`src/rtl/alu_wide_sequencer.sv`:
```
// Multi-byte sequencer for an 8-bit combinational ALU: walks the operands one byte
// per cycle (LSB first), chaining the carry through the ALU between passes.
module alu_wide_sequencer #(
   parameter int  NBYTES = 2,
   localparam int W      = 8 * NBYTES
) (
   input  logic         clk,
   input  logic         reset,
   input  logic         start_i,
   input  logic [1:0]   op_i,
   input  logic [W-1:0] a_i,
   input  logic [W-1:0] b_i,
   output logic         ready_o,
   output logic         done_o,
   output logic [W-1:0] result_o,
   output logic         carry_o,
   output logic [3:0]   alu_ctrl_o,
   output logic [7:0]   alu_a_o,
   output logic [7:0]   alu_b_o,
   output logic         alu_cin_o,
   input  logic [7:0]   alu_out_i,
   input  logic         alu_cout_i
);

   // state | meaning
   // IDLE  | waiting for start_i, ready_o high
   // NEGB  | inverting b one byte per cycle (SUB only)
   // ARITH | one result byte per cycle, carry chained through r_c
   // DONE  | one-cycle done_o pulse, result_o/carry_o valid

   localparam int IW = (NBYTES > 1) ? $clog2(NBYTES) : 1;
   localparam logic [IW-1:0] LAST_IDX = IW'(NBYTES - 1);

   // ALU opcode encoding shared with the ALU's definitions package
   localparam logic [3:0] K_ADDC = 4'h1;
   localparam logic [3:0] K_NEG  = 4'h3;
   localparam logic [3:0] K_AND  = 4'h4;
   localparam logic [3:0] K_OR   = 4'h5;

   localparam logic [1:0] OP_ADD = 2'b00;
   localparam logic [1:0] OP_SUB = 2'b01;
   localparam logic [1:0] OP_AND = 2'b10;
   localparam logic [1:0] OP_OR  = 2'b11;

   typedef enum logic [1:0] {
      S_IDLE  = 2'd0,
      S_NEGB  = 2'd1,
      S_ARITH = 2'd2,
      S_DONE  = 2'd3
   } state_t;

   state_t                   r_state;
   state_t                   w_state_nxt;
   logic [IW-1:0]            r_idx;
   logic                     r_c;
   logic [1:0]               r_op;
   logic [NBYTES-1:0][7:0]   r_a;
   logic [NBYTES-1:0][7:0]   r_b;
   logic [NBYTES-1:0][7:0]   r_res;
   logic [NBYTES-1:0][7:0]   w_res_nxt;
   logic                     w_last;
   logic                     w_arith_op;

   assign w_last     = (r_idx == LAST_IDX);
   assign w_arith_op = (r_op == OP_ADD) || (r_op == OP_SUB);

   always_ff @(posedge clk) begin
      if (reset) begin
         r_state <= S_IDLE;
      end else begin
         r_state <= w_state_nxt;
      end
   end

   always_comb begin
      w_state_nxt = r_state;
      case (r_state)
         S_IDLE: begin
            if (start_i) begin
               w_state_nxt = (op_i == OP_SUB) ? S_NEGB : S_ARITH;
            end
         end
         S_NEGB: begin
            if (w_last) begin
               w_state_nxt = S_ARITH;
            end
         end
         S_ARITH: begin
            if (w_last) begin
               w_state_nxt = S_DONE;
            end
         end
         S_DONE: begin
            w_state_nxt = S_IDLE;
         end
         default: begin
            w_state_nxt = S_IDLE;
         end
      endcase
   end

   always_comb begin
      ready_o    = (r_state == S_IDLE);
      done_o     = (r_state == S_DONE);
      alu_ctrl_o = K_AND;
      alu_a_o    = 8'h00;
      alu_b_o    = 8'h00;
      alu_cin_o  = 1'b0;
      case (r_state)
         S_NEGB: begin
            alu_ctrl_o = K_NEG;
            alu_a_o    = r_b[r_idx];
         end
         S_ARITH: begin
            alu_a_o = r_a[r_idx];
            alu_b_o = r_b[r_idx];
            case (r_op)
               OP_ADD, OP_SUB: begin
                  alu_ctrl_o = K_ADDC;
                  alu_cin_o  = r_c;
               end
               OP_AND:  alu_ctrl_o = K_AND;
               OP_OR:   alu_ctrl_o = K_OR;
               default: alu_ctrl_o = K_AND;
            endcase
         end
         default: begin
            alu_ctrl_o = K_AND;
         end
      endcase
   end

   // Last byte bypasses r_res so result_o is complete on the edge into DONE.
   always_comb begin
      w_res_nxt        = r_res;
      w_res_nxt[r_idx] = alu_out_i;
   end

   always_ff @(posedge clk) begin
      if (reset) begin
         r_idx    <= '0;
         r_c      <= 1'b0;
         r_op     <= OP_ADD;
         r_a      <= '0;
         r_b      <= '0;
         r_res    <= '0;
         result_o <= '0;
         carry_o  <= 1'b0;
      end else begin
         case (r_state)
            S_IDLE: begin
               if (start_i) begin
                  r_op  <= op_i;
                  r_a   <= a_i;
                  r_b   <= b_i;
                  r_idx <= '0;
                  r_c   <= (op_i == OP_SUB);
               end
            end
            S_NEGB: begin
               r_b[r_idx] <= alu_out_i;
               r_idx      <= w_last ? '0 : r_idx + 1'b1;
            end
            S_ARITH: begin
               r_res[r_idx] <= alu_out_i;
               if (w_arith_op) begin
                  r_c <= alu_cout_i;
               end
               if (w_last) begin
                  r_idx    <= '0;
                  result_o <= w_res_nxt;
                  carry_o  <= w_arith_op ? alu_cout_i : 1'b0;
               end else begin
                  r_idx <= r_idx + 1'b1;
               end
            end
            default: begin
            end
         endcase
      end
   end

endmodule
```
`config.mk`:
```
export PLATFORM = ihp-sg13g2
export DESIGN_NAME = alu_wide_sequencer
export DESIGN_NICKNAME = d
export VERILOG_FILES = /design/src/rtl/alu_wide_sequencer.sv
export SDC_FILE = /design/constraint.sdc
export NUM_CORES = 1
export LEC_CHECK = 0
export BUFFER_PORTS_ARGS = -buffer_cell sg13g2_buf_1
export CAP_MARGIN = 10
export CORE_MARGIN = 20
export CORE_UTILIZATION = 25
export DETAILED_ROUTE_END_ITERATION = 8
export PLACE_DENSITY_LB_ADDON = 0.15
export SYNTH_ARGS = -nofsm -noshare
export SYNTH_HDL_FRONTEND = slang
export SYNTH_SLANG_ARGS = --single-unit
```
`constraint.sdc`:
```
create_clock -name clk -period 1.52 [get_ports clk]
set_clock_uncertainty 0.1 [all_clocks]
set_input_delay 0.304 -clock clk [delete_from_list [all_inputs] [get_ports clk]]
set_output_delay 0.304 -clock clk [all_outputs]
set_load 0.1 [all_outputs]
```
==> results of run 1 <==
-- tightest hold or removal path, cell delays in order --
cell and delay [ns]:
buf_1 0.05, nand2_1 0.03, a21oi_1 0.05
-- where the power goes --
group	switching [mW]	total, mW	internal [mW]
registers	0.0450	2.44	2.39
clock network	0.597	2.17	1.57
logic	0.509	0.847	0.338
total	1.15	5.46	4.31
-- what timing repair did --
item	4_1_cts	5_1_grt
pin swaps	6	7
setup buffers	4	4
resized for setup	17	6
cloned	0	0
endpoints found under the setup margin	19	20
-- cells by family (layout without fill, tap and decap cells) --
kind of cell    Yosys count  in the layout  share of synthesized area
compound gates          107            107                      0.170
buf+inv                  45            168                     0.0739
flops                    63             63                      0.505
mux                      17             17                     0.0505
other cells               2             64                    0.00238
simple gates            150            150                      0.198
-- sequential cells by signal, indices dropped and copies added, names as in the netlist --
signal    count
r_a          16
r_b          16
result_o     16
r_res         8
r_op          2
r_state       2
carry_o       1
r_c           1
r_idx         1
-- cell usage in the layout, fill, tap and decap left out --
cell type / count
and3_1: 1
nor2_2: 2
a22oi_1: 37
or2_1: 1
o21ai_1: 6
nor4_1: 2
a21oi_1: 64
nand3b_1: 1
buf_16: 19
buf_1: 97
nor2b_2: 3
nor2_1: 4
inv_1: 5
and2_2: 1
nand2b_1: 2
tielo: 1
nand2_1: 87
nand2_2: 5
dfrbpq_2: 2
inv_2: 8
dfrbpq_1: 61
buf_2: 11
mux2_1: 16
and2_1: 18
tiehi: 63
buf_4: 3
buf_8: 25
nor2b_1: 19
mux2_2: 1
nor3_1: 4
-- metrics by stage --
step	utilization	hold WS, ns	area, µm²	power (mW)
after floorplan	-	0.170	6600	3.01
after global placement	0.319	0.183	7530	3.25
after detailed placement	0.319	0.188	7530	3.24
after CTS	0.358	0.0557	8450	5.50
after global routing	0.361	0.0599	8520	5.65
final	0.361	0.0792	8520	5.46
-- worst max path at each step --
stage | startpoint | end | slack (ns) | cells past startpoint
after floorplan | r_state[1] | alu_ctrl_o[0] | -0.18 | 6
after global placement | r_idx | alu_a_o[4] | 0.14 | 5
after detailed placement | r_idx | alu_a_o[4] | 0.12 | 5
after CTS | r_idx | alu_a_o[6] | -0.04 | 6
after global routing | r_idx | alu_a_o[6] | -0.10 | 6
final | r_idx | alu_a_o[6] | -0.008 | 6
-- metal layers --
layer,vias to the layer above,GRT usage
Metal1,1663,-
Metal4,3,0
Metal3,13,0.0927
Metal5,-,0
Metal2,1323,0.123
-- layout make-up --
| cell class | count | area, µm² |
|---|---|---|
| Fill cell | 1567 | 15100 |
| Clock buffer | 17 | 749 |
| Sequential cell | 63 | 3090 |
| Multi-Input combinational cell | 274 | 2580 |
| Timing Repair Buffer | 138 | 1550 |
| Inverter | 12 | 79.8 |
| Tie cell | 64 | 464 |
| Clock inverter | 1 | 5.44 |
==> reports/results.tsv, run 1 <==
stage	metric	value	unit
sta	max-fanout violation count	1	
synthesis	Area contributors post-synth	dfrbpq_1 51%, nand2_1 10%, a21oi_1 9.5%	
routing	drt total wl	14900	µm
synthesis	Ys Warns	1	
routing	vias per inst	5.28	
synthesis	synthesized cell area	0.00611	mm²
floorplan	die height	196	µm
worst_setup_path	worst-path fanout max	8	
worst_setup_path	crit path launch type	register	
clock_network	Root Buffer	buf_8	
cells_and_area	Non-Filler Instances	569	
worst_setup_path	reg-to-reg endpoint	r_b[13]	
clock_network	cts hold-fix bufs	0	
routing	drt drc	0	
sta	RSZ-0062 raised after global routing	true	
global_routing	largest net degree at the start of global routing	17	
clock_network	CTS tree	built	
worst_setup_path	arrival time worst endpoint	1.12	ns
clock_network	Clk Latency, worst-skew pair	0.30	ns
power	maximum VDD drop	10.6	mV
sta	Slew Limit Fails	0	
clock_network	CTS clk-pin slew, worst paths	0.03	ns
worst_setup_path	CP max stage delay	0.21	ns
floorplan	Tapcells	0	
worst_setup_path	R2R cell count	6	
routing	top sig layer	Metal5	
floorplan	DIE WIDTH	196	µm
routing	vias	3002	
worst_setup_path	WP data required	1.12	ns
routing	WL Metal3	7100	µm
global_routing	Tot GR Track Use	0.0531	
worst_setup_path	Crit path top cell by count	buf_8	
synthesis	most used flip-flop cell after synthesis	dfrbpq_1	
power	Leak Pwr	990	nW
place	IO buf count	84	
worst_setup_path	critical path class	reg -> out	
place	RePlAce Congestion	0.548	
synthesis	most frequent cell after synthesis	nand2_1	
sta	period utilization	1.01	
floorplan	Ports	86	
global_routing	initial antenna violation count	0	
sta	setup_tns	-0.00814	ns
routing	Initial DRC Count	141	
synthesis	count of cell types in the netlist	24	
sta	Hold Vio Cnt, Final	0	
sta	Max Clk Rate	654	MHz
synthesis	#FFs+latches synth	63	
min_path	worst hold path cell count	3	
routing	wire length on Metal4	39	µm
floorplan	core area	0.0236	mm²
worst_setup_path	CP Cell Sequence	buf_8, buf_8, mux2_1, a22oi_1, inv_2, buf_8	
routing	antenna viol nets, final	0	
synthesis	register area share after synthesis	0.505	
cells_and_area	Antenna Cells	0	
routing	Pre-Repair DR Iteration Count	4	
clock_network	CTS max path bufs	2	
place	Placement Setup Slack	0.124	ns
synthesis	Synth top area share	0.505	
synthesis	area leader, netlist	dfrbpq_1	
synthesis	Synth Area per Inst	15.9	µm²
synthesis	Syn Inst Count	384	
worst_setup_path	CP top delay family	buffers and inverters	
run	max-cap viol count	0	
global_routing	vias in the first global route	3318	
worst_setup_path	CP Capture Type	output port	
floorplan	Die ar.	0.0386	mm²
min_path	Hold EP	r_a[2]	
floorplan	Starting Density	0.259	
cells_and_area	fin nets	616	
worst_setup_path	CP max-delay cell	dfrbpq_2	
sta	min Tclk post-route	1.53	ns
worst_setup_path	worst path bufs/invs	4	
status	failing checks	max-fanout violations, negative setup slack	
place	dpl hpwl	12100	µm
sta	Worst slew margin	0.828	
global_routing	GRT overflow	0	
sta	worst slew pin tran	0.432	ns
power	Power Dens Cells	641	mW/mm²
routing	Metal2 wire length	7710	µm
sta	worst setup margin	-0.00814	ns
place	cell total after placement	543	
cells_and_area	synth-to-layout area growth	39.4	%
clock_network	H-Tree Depth	4	
routing	wire length per cell	26.1	µm
worst_setup_path	Worst R2R Start	r_state[0]	
global_routing	first-pass GRT wire length	22700	µm
cells_and_area	share of post-route cells with drive strength above 1	0.141	
clock_network	CTS Buf Count	17	
clock_network	Sink Count	63	
min_path	hold_sp	a_i[2]	
sta	final setup violation count	1	
worst_setup_path	worst reg-to-reg setup slack	0.19	ns
synthesis	most frequent cells after synthesis	88 x nand2_1, 64 x a21oi_1, 63 x dfrbpq_1	
min_path	Hold Path Class	in -> reg	
floorplan	num rows	40	
status	status	finished with violations	
No activity file was read; power rests on OpenSTA's default activity.
==> run 2: changes to the inputs <==
Settings changed: ABC_AREA from default to 1.
==> run 2 against run 1 <==
Against the previous run:
- the flow finishes with violations (max-fanout violations)
- die area down 4.3%
- clock power up 7%
- area after synthesis down 5.3%
- total power rose by 24%
- cell count grew 4.4%
==> reports/results.tsv, run 2 <==
stage	metric	value	unit	change
global_routing	Tot GR Track Use	0.0545		+0.00137
floorplan	DIE WIDTH	192	µm	-2.2%
sta	max-fanout violation count	1		unchanged
worst_setup_path	critical path class	reg -> out		
worst_setup_path	CP Cell Sequence	buf_8, mux2_1, nand2_2, nand3_1, buf_8		
clock_network	H-Tree Depth	4		unchanged
routing	drt total wl	14200	µm	-4.4%
worst_setup_path	arrival time worst endpoint	1.09	ns	-0.03 ns
floorplan	core area	0.0224	mm²	-5.2%
power	Power Dens Cells	814	mW/mm²	+27%
synthesis	count of cell types in the netlist	21		-13%
cells_and_area	post-layout util	0.371		+0.0102
clock_network	cts hold-fix bufs	0		unchanged
cells_and_area	fin area	0.00830	mm²	-2.5%
synthesis	area leader, netlist	dfrbpq_1		
global_routing	largest net degree at the start of global routing	17		unchanged
sta	Max Clk Rate	667	MHz	+2.0%
global_routing	GR Layer Usage Metal4	0.000609		+0.000609
sta	Worst slew margin	0.824		-0.00329
routing	Pre-Repair DR Iteration Count	4		unchanged
cells_and_area	fin nets	627		+1.8%
worst_setup_path	critical path capture point	alu_a_o[3]		
global_routing	busiest grt layer	Metal2		
synthesis	most frequent cell after synthesis	o21ai_1		
global_routing	GRT overflow	0		unchanged
routing	vias per inst	4.85		-8.1%
place	IO buf count	84		unchanged
synthesis	post-synthesis xor/xnor area fraction	0		unchanged
cells_and_area	Antenna Cells	0		unchanged
synthesis	synthesized cell area	0.00578	mm²	-5.3%
worst_setup_path	Worst path depth	5		-1
place	Cell Area, Placed	0.00728	mm²	-3.4%
floorplan	Die ar.	0.0369	mm²	-4.3%
clock_network	CTS tree	built		
routing	wire length per cell	23.9	µm	-8.5%
sta	Hold Slack	0.120	ns	+0.0406 ns
synthesis	Area contributors post-synth	dfrbpq_1 53%, o21ai_1 12%, a21oi_1 7.4%		
cells_and_area	commonest non-fill, non-tap cell in the layout	buf_1		
synthesis	register area share after synthesis	0.534		+0.0284
worst_setup_path	Worst R2R Start	r_idx		
clock_network	Sink Count	63		unchanged
worst_setup_path	CP max-delay cell	dfrbpq_2		
run	max-cap viol count	0		unchanged
routing	Initial DRC Count	165		+17%
synthesis	compound-gate portion of the synthesized area	0.191		+0.0217
global_routing	first-pass GRT wire length	21600	µm	-4.8%
worst_setup_path	WP data required	1.12	ns	about the same
cells_and_area	biggest regs	r_a: 16 flops, r_b: 16 flops, result_o: 16 flops		
clock_network	CTS Buf Count	17		unchanged
synthesis	Syn Inst Count	390		+1.6%
sta	Slew Limit Fails	0		unchanged
place	dpl hpwl	11400	µm	-5.7%
clock_network	Clk Latency, worst-skew pair	0.29	ns	about the same
worst_setup_path	reg-to-reg endpoint	result_o[4]		
worst_setup_path	worst path bufs/invs	2		-2
worst_setup_path	CP max stage delay	0.23	ns	+0.02 ns
floorplan	Tapcells	0		unchanged
routing	vias	2881		-4.0%
synthesis	Synth top area share	0.534		+0.0284
worst_setup_path	Setup crit start	r_idx		
sta	min Tclk post-route	1.50	ns	-0.0298 ns
worst_setup_path	worst reg-to-reg setup slack	0.20	ns	about the same
floorplan	num rows	39		-2.5%
global_routing	vias in the first global route	3095		-6.7%
sta	RSZ-0062 raised after global routing	true		
floorplan	Ports	86		unchanged
status	status	finished with violations		
floorplan	die height	192	µm	-2.2%
power	Leak Pwr	922	nW	-6.8%
synthesis	largest family of logic cells by synthesized area	compound AO/OA/AOI/OAI gates		
place	RePlAce Congestion	0.491		-10%
routing	drt drc	0		unchanged
clock_network	Root Buffer	buf_8		
synthesis	Ys Warns	1		unchanged
min_path	Hold Path Class	in -> reg		
synthesis	most used flip-flop cell after synthesis	dfrbpq_1		
clock_network	CTS max path bufs	2		unchanged
cells_and_area	synth-to-layout area growth	43.5	%	
synthesis	Synth Area per Inst	14.8	µm²	-6.8%
worst_setup_path	R2R cell count	8		+2
sta	Hold Vio Cnt, Final	0		unchanged
sta	worst slew pin tran	0.441	ns	+0.00826 ns
routing	antenna viol nets, final	0		unchanged
cells_and_area	most frequent cells in the layout	113 x buf_1, 75 x o21ai_1, 63 x tiehi, 60 x dfrbpq_1, 50 x inv_1		
synthesis	simple-gate area share of the yosys netlist	0.164		-0.0346
synthesis	#FFs+latches synth	63		unchanged
power	total power	6.76	mW	+24%
sta	setup_tns	0	ns	+0.00814 ns
sta	period utilization	0.986		-0.0196
worst_setup_path	crit path launch type	register		
worst_setup_path	worst-path fanout max	6		-2
synthesis	post-synthesis mux area share	0.0251		-0.0254
power	maximum VDD drop	7.57	mV	-28%
worst_setup_path	CP top delay family	buffers and inverters		
synthesis	most frequent cells after synthesis	75 x o21ai_1, 63 x dfrbpq_1, 51 x inv_1, 51 x nand2_1, 47 x a21oi_1		
status	failing checks	max-fanout violations		
clock_network	CTS clk-pin slew, worst paths	0.03	ns	about the same
sta	final setup violation count	0		-1
cells_and_area	share of post-route cells with drive strength above 1	0.131		-0.00928
worst_setup_path	CP Capture Type	output port		
global_routing	Metal3 Use GR	0.0790		-0.0137
floorplan	Starting Density	0.259		-0.000395
global_routing	initial antenna violation count	0		unchanged
global_routing	GR Util Metal2	0.146		+0.0233
worst_setup_path	Crit path top cell by count	buf_8		
==> run 2: cell types whose count changed in the layout (fill, tap and decap cells not counted), sizes merged, moves of 17 or more <==
cell,previous run,this run
a21oi,64,47
a22oi,37,0
inv,13,56
nand2,92,56
nor2,6,40
nor2b,22,1
o21ai,6,75
==> run 2: worst register-to-register path, delay by kind of cell (launching register included) <==
family / cells / stage delay, ns
AOI/OAI and AO/OA: 2 / 0.16
and+or+nand+nor: 1 / 0.07
DFF: 1 / 0.23
buffers and inverters: 5 / 0.64
==> run 2: what timing repair did <==
item | CTS | global route
resized for setup | 7 | 9
pin swaps | 4 | 4
setup buffers | 6 | 3
setup endpoints to repair | 18 | 16
==> run 2: worst min-delay path by stage <==
stage / cells after the start / startpoint / end
3_3_place_gp: 2 / result_o[15] / result_o[15]
2_1_floorplan: 2 / r_a[0] / r_a[0]
3_5_place_dp: 2 / result_o[10] / result_o[10]
6_report: 3 / a_i[7] / r_a[7]
5_1_grt: 3 / a_i[0] / r_a[0]
4_1_cts: 3 / a_i[7] / r_a[7]
==> run 2: area by class of cell <==
| type | instances | area [µm²] |
|---|---|---|
| Fill cell | 1494 | 14100 |
| Sequential cell | 63 | 3090 |
| Clock buffer | 31 | 851 |
| Timing Repair Buffer | 130 | 1330 |
| Clock inverter | 1 | 5.44 |
| Inverter | 55 | 321 |
| Tie cell | 64 | 464 |
| Multi-Input combinational cell | 250 | 2240 |
==> run 2: per-stage QoR <==
| step | std cells | worst slack (ns) |
|---|---|---|
| floorplan | 452 | -0.276 |
| global placement | 553 | 0.227 |
| detailed placement | 553 | 0.221 |
| CTS | 591 | -0.00620 |
| global route | 594 | -0.0591 |
| finish | 594 | 0.0217 |
==> run 2: cell families after synthesis <==
| group | after synthesis |
|---|---|
| compound gates | 122 |
| buf+inv | 75 |
| flops | 63 |
| mux | 8 |
| other cells | 2 |
| simple gates | 120 |
==> run 2: power breakdown <==
part	internal, mW	switching [mW]
clock network	1.68	0.642
registers	2.66	0.128
logic	0.530	1.12
total	4.87	1.89
==> run 2: metal layers <==
metal / share of wire / wire length [µm]
Metal5: 0 / 0
Metal2: 0.59 / 8430
Metal3: 0.39 / 5490
Metal4: 0.020 / 283
